**src/rtl/hazard_scoreboard.sv**
```systemverilog
// hazard_scoreboard: per-register pending-write scoreboard plus a control-hazard FSM
// for an in-order issue stage. Counts outstanding writes per architectural register,
// stalls issue on RAW hazards or counter saturation, and stalls after control
// instructions until they resolve (plus an optional fixed penalty).
//
// Optional feature: define HAZARD_SCOREBOARD_BYPASS_EN to let a source whose only
// pending write is retiring in this same cycle issue without a data stall.
module hazard_scoreboard #(
    parameter int NUM_REGS     = 32,
    parameter int REG_AW       = 5,
    parameter int CNT_W        = 2,
    parameter int CTRL_PENALTY = 1
) (
    input  logic                clk,
    input  logic                rst_n,
    input  logic                issue_valid,
    input  logic [REG_AW-1:0]   issue_rs1,
    input  logic [REG_AW-1:0]   issue_rs2,
    input  logic                issue_rs1_used,
    input  logic                issue_rs2_used,
    input  logic [REG_AW-1:0]   issue_rd,
    input  logic                issue_rd_we,
    input  logic                issue_is_ctrl,
    input  logic                wb_valid,
    input  logic [REG_AW-1:0]   wb_rd,
    input  logic                resolve_valid,
    output logic                data_stall,
    output logic                control_stall,
    output logic                issue_fire,
    output logic [NUM_REGS-1:0] busy_vec,
    output logic                wb_underflow
);

    typedef enum logic [1:0] {
        ST_IDLE    = 2'd0,
        ST_WAIT    = 2'd1,
        ST_PENALTY = 2'd2
    } ctrl_state_t;

    localparam logic [CNT_W-1:0] CNT_MAX = {CNT_W{1'b1}};
    localparam logic [CNT_W-1:0] CNT_ONE = CNT_W'(1);
    localparam logic [3:0]       PEN_LOAD = 4'(CTRL_PENALTY);

    logic [CNT_W-1:0] count [NUM_REGS];

    logic [CNT_W-1:0] rs1_cnt;
    logic [CNT_W-1:0] rs2_cnt;
    logic [CNT_W-1:0] rd_cnt;
    logic [CNT_W-1:0] wb_cnt;

    logic rs1_hazard;
    logic rs2_hazard;
    logic rd_saturated;
    logic do_inc;
    logic do_dec;
    logic wb_orphan;

    ctrl_state_t state;
    ctrl_state_t next_state;
    logic [3:0]  pen_cnt;
    logic [3:0]  next_pen;

    // Look up the pending counts of every register the current cycle refers to
    always_comb begin
        rs1_cnt = '0;
        rs2_cnt = '0;
        rd_cnt  = '0;
        wb_cnt  = '0;
        for (int i = 1; i < NUM_REGS; i++) begin
            if (issue_rs1 == REG_AW'(i)) rs1_cnt = count[i];
            if (issue_rs2 == REG_AW'(i)) rs2_cnt = count[i];
            if (issue_rd  == REG_AW'(i)) rd_cnt  = count[i];
            if (wb_rd     == REG_AW'(i)) wb_cnt  = count[i];
        end
    end

    // Classify source hazards; the bypass build forgives a source whose last write retires now
    always_comb begin
        rs1_hazard = issue_rs1_used && (issue_rs1 != '0) && (rs1_cnt != '0);
        rs2_hazard = issue_rs2_used && (issue_rs2 != '0) && (rs2_cnt != '0);
`ifdef HAZARD_SCOREBOARD_BYPASS_EN
        if (wb_valid && (wb_rd == issue_rs1) && (rs1_cnt == CNT_ONE)) rs1_hazard = 1'b0;
        if (wb_valid && (wb_rd == issue_rs2) && (rs2_cnt == CNT_ONE)) rs2_hazard = 1'b0;
`endif
    end

    // A saturated destination blocks issue unless a write to it retires in the same cycle,
    // in which case the increment and decrement cancel and the count stays at its maximum
    always_comb begin
        rd_saturated = issue_rd_we && (issue_rd != '0) && (rd_cnt == CNT_MAX)
                       && !(wb_valid && (wb_rd == issue_rd));
    end

    // Issue handshake and counter update strobes
    always_comb begin
        data_stall = issue_valid && (rs1_hazard || rs2_hazard || rd_saturated);
        issue_fire = issue_valid && !data_stall && !control_stall;
        do_inc     = issue_fire && issue_rd_we && (issue_rd != '0);
        do_dec     = wb_valid && (wb_rd != '0) && (wb_cnt != '0);
        wb_orphan  = wb_valid && (wb_rd != '0) && (wb_cnt == '0);
    end

    // Per-register pending counters and the sticky orphan-writeback flag
    always_ff @(posedge clk) begin
        if (!rst_n) begin
            for (int i = 0; i < NUM_REGS; i++) begin
                count[i] <= '0;
            end
            wb_underflow <= 1'b0;
        end else begin
            count[0] <= '0;
            for (int i = 1; i < NUM_REGS; i++) begin
                if (do_inc && (issue_rd == REG_AW'(i)) && !(do_dec && (wb_rd == REG_AW'(i)))) begin
                    count[i] <= count[i] + CNT_ONE;
                end else if (do_dec && (wb_rd == REG_AW'(i)) && !(do_inc && (issue_rd == REG_AW'(i)))) begin
                    count[i] <= count[i] - CNT_ONE;
                end
            end
            if (wb_orphan) begin
                wb_underflow <= 1'b1;
            end
        end
    end

    // Busy flags mirror nonzero counts; register 0 never reports busy
    always_comb begin
        busy_vec = '0;
        for (int i = 1; i < NUM_REGS; i++) begin
            busy_vec[i] = (count[i] != '0);
        end
    end

    // Control FSM state register and penalty down-counter
    always_ff @(posedge clk) begin
        if (!rst_n) begin
            state   <= ST_IDLE;
            pen_cnt <= '0;
        end else begin
            state   <= next_state;
            pen_cnt <= next_pen;
        end
    end

    // Control stall is a pure function of the FSM state, kept apart from next-state logic
    always_comb begin
        control_stall = (state == ST_WAIT) || (state == ST_PENALTY);
    end

    // Control FSM next-state: wait for resolution, then burn the configured penalty
    always_comb begin
        next_state = state;
        next_pen   = pen_cnt;
        case (state)
            ST_IDLE: begin
                if (issue_fire && issue_is_ctrl) begin
                    next_state = ST_WAIT;
                end
            end
            ST_WAIT: begin
                if (resolve_valid) begin
                    if (CTRL_PENALTY == 0) begin
                        next_state = ST_IDLE;
                    end else begin
                        next_state = ST_PENALTY;
                        next_pen   = PEN_LOAD;
                    end
                end
            end
            ST_PENALTY: begin
                if (pen_cnt <= 4'd1) begin
                    next_state = ST_IDLE;
                    next_pen   = '0;
                end else begin
                    next_pen = pen_cnt - 4'd1;
                end
            end
            default: begin
                next_state = ST_IDLE;
                next_pen   = '0;
            end
        endcase
    end

endmodule

```
**config.mk**
```make
export PLATFORM = asap7
export DESIGN_NAME = hazard_scoreboard
export DESIGN_NICKNAME = d
export VERILOG_FILES = /design/src/rtl/hazard_scoreboard.sv
export SDC_FILE = /design/constraint.sdc
export NUM_CORES = 1
export LEC_CHECK = 0
export ABC_CLOCK_PERIOD_IN_PS = 1435
export BUFFER_PORTS_ARGS = -buffer_cell BUFx4_ASAP7_75t_R
export CAP_MARGIN = 20
export CORE_ASPECT_RATIO = 0.7
export CORE_UTILIZATION = 60
export CORNER = WC
export CTS_CLUSTER_DIAMETER = 5
export DETAILED_ROUTE_END_ITERATION = 10
export HOLD_SLACK_MARGIN = 12.0
export PLACE_DENSITY = 0.81
export RECOVER_POWER = 50
export SLEW_MARGIN = 10
export SYNTH_ARGS = -nofsm -noshare
export SYNTH_HDL_FRONTEND = slang
export SYNTH_SLANG_ARGS = --single-unit
```
**constraint.sdc**
```tcl
# times in ps, capacitances in fF
create_clock -name clk -period 1435 [get_ports clk]
set_input_delay 71.75 -clock clk [delete_from_list [all_inputs] [get_ports clk]]
set_output_delay 71.75 -clock clk [all_outputs]
set_load 2 [all_outputs]
```
==> results_dict.tcl, run 1 <==
set metrics [dict create \
    p_leak_uw 1.77 \
    layout_min_cycle_time_ps 873 \
    slew_viol_final 0 \
    hold_class "input port to flop" \
    grt_pass1_wl_um 5490 \
    cts_buffer_depth 2 \
    coreArea_um2 203 \
    cts.sinks 69 \
    routed_via_density 10.1 \
    postLayoutSetupSlackWorst_ps 562 \
    io_pins 65 \
    yosys-top-cells-area "DFFHQNx1, OR3x1, OR4x1" \
    gr-usage-m3_pct 29.3 \
    die_y_um 14.0 \
    powerDensity_nw_per_um2 945 \
    yosysTopAreaCellShare_pct 16.2 \
    syn_avg_cell_area_um2 0.110 \
    clk_pin_slew_ps 39 \
    ctsResizeCount 0 \
    die-area_um2 269 \
    ys_warn_count 1 \
    diodes 0 \
    place_inst 1176 \
    grt-ovfl-total 0 \
    cts-root-buf "BUFx4" \
    synthSimpleGateAreaFrac_pct 44.8 \
    worstMarginPinSlew_ps 260 \
    ys_seq_area_share_pct 16.2 \
    htree_levels 3 \
    drt_iter0_drc 554 \
    gp_congestion 0.710 \
    required_ps 1363 \
    grt_pass1_vias 9854 \
    synth_comb_area_leader "simple AND/OR/NAND/NOR gates" \
    syn_to_final_growth_pct 2.01 \
    final_common_cell "OR3x1" \
    layout.nets 1128 \
    wl_um 3780 \
    cts_tree "done" \
    synth_xor_area_share_pct 4.14 \
    cp.arrival_ps 802 \
    grt_setup_unrepaired "false" \
    postRouteAntennaNets 0 \
    busiest_layer "M2" \
    max_slew_margin_pct 18.7 \
    placementRows 44 \
    cts_setup_buffers 0 \
    fmax_mhz 1140 \
    grt.m4_usage_pct 9.26 \
    crit_fanout 12 \
    grt_usage_pct 16.5 \
    grt_max_degree 36 \
    finalHoldViolations 0 \
    drive_gt1_share_pct 33.5 \
    finalSetupViolations 0 \
    ys_ff_latch 69 \
    ir_worst_vdd_uv 556 \
    startpoint_type "flop" \
    critical_path_class "flop to primary output" \
    place_ws_ps 595 \
    cts_buffers 9 \
    netlist_area_um2 124 \
    fin_cells 1192 \
    finalSetupTns_ps 0 \
    start_util_pct 60.9 \
    post-route-period-util_pct 60.9 \
    synth_nets 1159 \
    wl_per_cell_um 3.17 \
    final_cell_mix "OR3x1, NAND2x1, INVx1, OR4x1, BUFx4" \
    route.m3.wl_um 1580 \
    async_flop_share_pct 0 \
    wl_m2_um 1150 \
    io_buffers 63 \
    synth_fa_ha_area_share_pct 0 \
    drcViolationCount 0 \
    status "finished clean" \
    synth_ff_type "DFFHQNx1" \
    utilization_pct 62.2 \
    dr_wl_m4_um 799 \
    dpl.hpwl_um 2750 \
    clock_latency_ps 99 \
    firstDrtPassIters 4 \
    cp-end-kind "primary output" \
    synth_cells 1130 \
    die_w_um 19.2 \
    yosysUniqueCellTypes 41 \
    maxCapViolations 0 \
    synth_top_area_cell "DFFHQNx1" \
    hold_slack_ps 47.3 \
    vias 12000 \
    grt_use_m2_pct 37.7 \
    synth-compound-area-share_pct 24.5 \
    postCtsHoldBufs 0 \
    finalClockSkew_ps 8.45 \
]
power breakdown:
group	switching [uW]	internal [uW]	leakage (uW)
Combinational	18.5	10.1	1.55
Sequential	1.52	45.6	0.174
Clock	17.8	24.2	0.0449
Total	37.8	79.9	1.77
metal layers:
metal | share of wire, % | up-vias
M2 | 31 | 5944
M6 | 1.3 | 2
M3 | 42 | 1601
M7 | 0.026 | -
M5 | 5.1 | 51
M1 | - | 4117
M4 | 21 | 277
sequential cells by signal, indices dropped and copies added, names as in the netlist:
| name | count |
|---|---|
| pen_cnt | 4 |
| state | 2 |
| wb_underflow | 1 |
| count | 62 |
per-stage QoR:
stage          instance area, um2  power (uW)
4_1_cts                       126         119
6_report                      126         119
5_1_grt                       126         121
3_3_place_gp                  124        78.2
2_1_floorplan                 124        74.6
3_5_place_dp                  124        78.3
worst max-delay path, stage by stage, from the launching register on:
cell and delay, ps:
DFFHQNx1 141, OR3x1 63, OA211x2 54, OR3x1 45
AND5x1 37, AO32x1 44, AO221x1 101, NAND2x1 116
AND2x2 58, BUFx4 37
path summary, 6_finish.rpt:
path / start / endpoint / slack, ps / depth (start not counted)
max reg2reg: count[0][34]$_DFFE_PP_ / count[0][33]$_SDFFCE_PN0P_ / 632 / 11
min reg2reg: wb_underflow$_SDFFE_PN0P_ / wb_underflow$_SDFFE_PN0P_ / 106 / 2
max: count[0][29]$_SDFFCE_PN0P_ / data_stall / 562 / 9
min: resolve_valid / state[1]$_SDFFE_PN0P_ / 47 / 3
final cells by class:
type / count / area [um2]
well taps: 88 / 2.57
tie cells: 1 / 0.0437
multi-input cells: 871 / 91.0
clock buffers: 14 / 2.19
fillers: 1129 / 77.0
clock inverters: 2 / 0.190
inverters: 80 / 3.57
flip-flops and latches: 69 / 20.1
repair buffers: 67 / 6.69
logic make-up (layout without fill, tap and decap cells):
kind of cell           Yosys count  in the layout
AND/OR/NAND/NOR                580            580
AO/OA/AOI/OAI                  259            259
buffers and inverters          189            163
flip-flops                      69             69
XOR/XNOR                        32             32
other                            1              1
synth_stat cells (21+ instances only):
cell,number
OA211x2,56
DFFHQNx1,69
AOI21x1,21
AND3x1,32
AND4x1,34
OR3x1,109
AND5x1,25
AND2x2,70
OR4x1,75
OA21x2,43
OR5x1,43
OAI21x1,23
NOR2x1,47
OR2x2,45
BUFx3,21
INVx1,76
NAND2x1,82
AO21x1,56
BUFx2,74
No activity file was read; power rests on OpenSTA's default activity.
==> inputs of run 2 (changes only) <==
--- a/config.mk
+++ b/config.mk
@@ -5,7 +5,7 @@
 export SDC_FILE = /design/constraint.sdc
 export NUM_CORES = 1
 export LEC_CHECK = 0
-export ABC_CLOCK_PERIOD_IN_PS = 1435
+export ABC_CLOCK_PERIOD_IN_PS = 820
 export BUFFER_PORTS_ARGS = -buffer_cell BUFx4_ASAP7_75t_R
 export CAP_MARGIN = 20
 export CORE_ASPECT_RATIO = 0.7
==> constraint.sdc (replaced) <==
# times in ps, capacitances in fF
create_clock -name clk -period 820 [get_ports clk]
set_input_delay 41 -clock clk [delete_from_list [all_inputs] [get_ports clk]]
set_output_delay 41 -clock clk [all_outputs]
set_load 2 [all_outputs]
==> run 2 against run 1 <==
Net effect: combinational power up 76%; sequential power up 74%; final area rose by 1.4%; core utilization is 0.87 points higher; final cell count up 2.4%; non-clock buffer count is 29 higher; clock skew fell by 1.1 ps; die area unchanged; routed wire length rose by 0.82%; clock-buffer cell count is the same; via count shrank 0.88%; clock power rose by 37%.
==> results_dict.tcl, run 2 (synthesis results as in run 1) <==
set metrics [dict create \
    cts_setup_buffers 0 \
    cts_buffer_depth 2 \
    firstDrtPassIters 4 \
    grt_pass1_wl_um 5590 \
    postRouteAntennaNets 0 \
    grt_max_degree 42 \
    placementRows 44 \
    clock_latency_ps 97 \
    io_buffers 63 \
    crit_fanout 11 \
    coreArea_um2 203 \
    grt_setup_unrepaired "false" \
    drcViolationCount 0 \
    cp-end-kind "primary output" \
    vias 11900 \
    finalHoldViolations 0 \
    ctsResizeCount 1 \
    fin_area_um2 128 \
    dpl.hpwl_um 2870 \
    grt_usage_pct 16.9 \
    finalSetupTns_ps 0 \
    slew_viol_final 0 \
    largest_reg_flops 62 \
    layout_min_cycle_time_ps 799 \
    wl_per_cell_um 3.12 \
    cp.arrival_ps 758 \
    hold_class "input port to flop" \
    syn_to_final_growth_pct 3.45 \
    gp_congestion 0.715 \
    die-area_um2 269 \
    worstMarginPinSlew_ps 174 \
    max_slew_margin_pct 45.7 \
    cts_tree "done" \
    status "finished clean" \
    postPlaceCellArea_um2 126 \
    drive_gt1_share_pct 35.5 \
    hp-start "resolve_valid" \
    layout.nets 1157 \
    p_leak_uw 1.80 \
    dr_wl_m4_um 829 \
    fmax_mhz 1250 \
    top_regs "count (62), pen_cnt (4), state (2)" \
    wl_um 3810 \
    cts-root-buf "BUFx4" \
    htree_levels 3 \
    finalSetupViolations 0 \
    critical_path_class "flop to primary output" \
    crit_start "count[0][34]$_DFFE_PP_" \
    powerDensity_nw_per_um2 1510 \
    grt-ovfl-total 0 \
    largest-register "count" \
    r2r_start "count[0][21]$_SDFFCE_PN0P_" \
    diodes 0 \
    drt_iter0_drc 407 \
    grt_pass1_vias 9936 \
    route.m3.wl_um 1680 \
    io_pins 65 \
    clk_pin_slew_ps 36 \
    final_common_cell "OR3x1" \
    start_util_pct 60.9 \
    finalClockSkew_ps 7.37 \
    wl_m2_um 1180 \
    final_cell_mix "OR3x1, NAND2x1, INVx1, OR4x1, BUFx4" \
    postCtsHoldBufs 0 \
    cts.sinks 69 \
    cts_buffers 9 \
    die_w_um 19.2 \
    ir_worst_vdd_uv 584 \
    post-route-period-util_pct 97.4 \
    required_ps 779 \
    maxCapViolations 0 \
    startpoint_type "flop" \
    routed_via_density 9.73 \
    die_y_um 14.0 \
]
==> run 2: cell types whose count changed in the layout (fill, tap and decap cells not counted), sizes merged <==
cell | previous run | this run
BUF | 81 | 110
==> run 2: worst max-delay path, cell delays in order (launching register included) <==
cell      delay (ps)
DFFHQNx2         133
AO21x1            46
OA21x2            27
OA33x2            56
AND5x1            40
AND3x1            26
AO32x1            44
AO221x1           82
BUFx2             68
NAND2x2           53
AND2x2            45
BUFx4             36
==> run 2: metal layers <==
layer	part of all wire [%]	vias to the layer above	global-route usage [%]
M1	-	4175	-
M2	31	6017	37.3
M3	44	1507	31.5
M4	22	173	10.6
M5	2.6	14	2.68
M6	0.42	0	0.430
M7	0	-	0
==> run 2: power breakdown <==
| group | total [uW] | switching, uW | internal (uW) |
|---|---|---|---|
| sequential | 82.5 | 2.38 | 79.9 |
| clock | 57.7 | 29.2 | 28.5 |
| combinational | 52.9 | 32.7 | 18.6 |
| total | 193 | 64.3 | 127 |
==> run 2: per-stage QoR <==
stage	hold WS, ps	std cells	utilization (%)	total power, uW	worst slack, ps
after floorplan	78.7	1130	-	129	153
after global placement	102	1205	62.1	136	53.2
after detailed placement	102	1205	62.1	137	53.0
after CTS	14.5	1221	63.0	191	1.97
after global routing	12.7	1221	63.0	196	10.2
final	15.6	1221	63.0	193	21.4
==> run 2: cell type report <==
type | instances | area [um2]
Clock buffer | 14 | 1.63
Sequential cell | 69 | 20.1
Timing Repair Buffer | 96 | 8.98
Tie cell | 1 | 0.0437
Multi-Input combinational cell | 871 | 91.1
Tap cell | 88 | 2.57
Clock inverter | 2 | 0.146
Fill cell | 1106 | 75.2
Inverter | 80 | 3.57
==> run 2: worst paths after layout <==
path / cells after the start / slack [ps] / end
setup reg to reg: 11 / 52 / count[0][35]$_DFFE_PP_
hold / removal: 3 / 16 / state[1]$_SDFFE_PN0P_
setup / recovery: 11 / 21 / data_stall
hold reg to reg: 2 / 103 / wb_underflow$_SDFFE_PN0P_
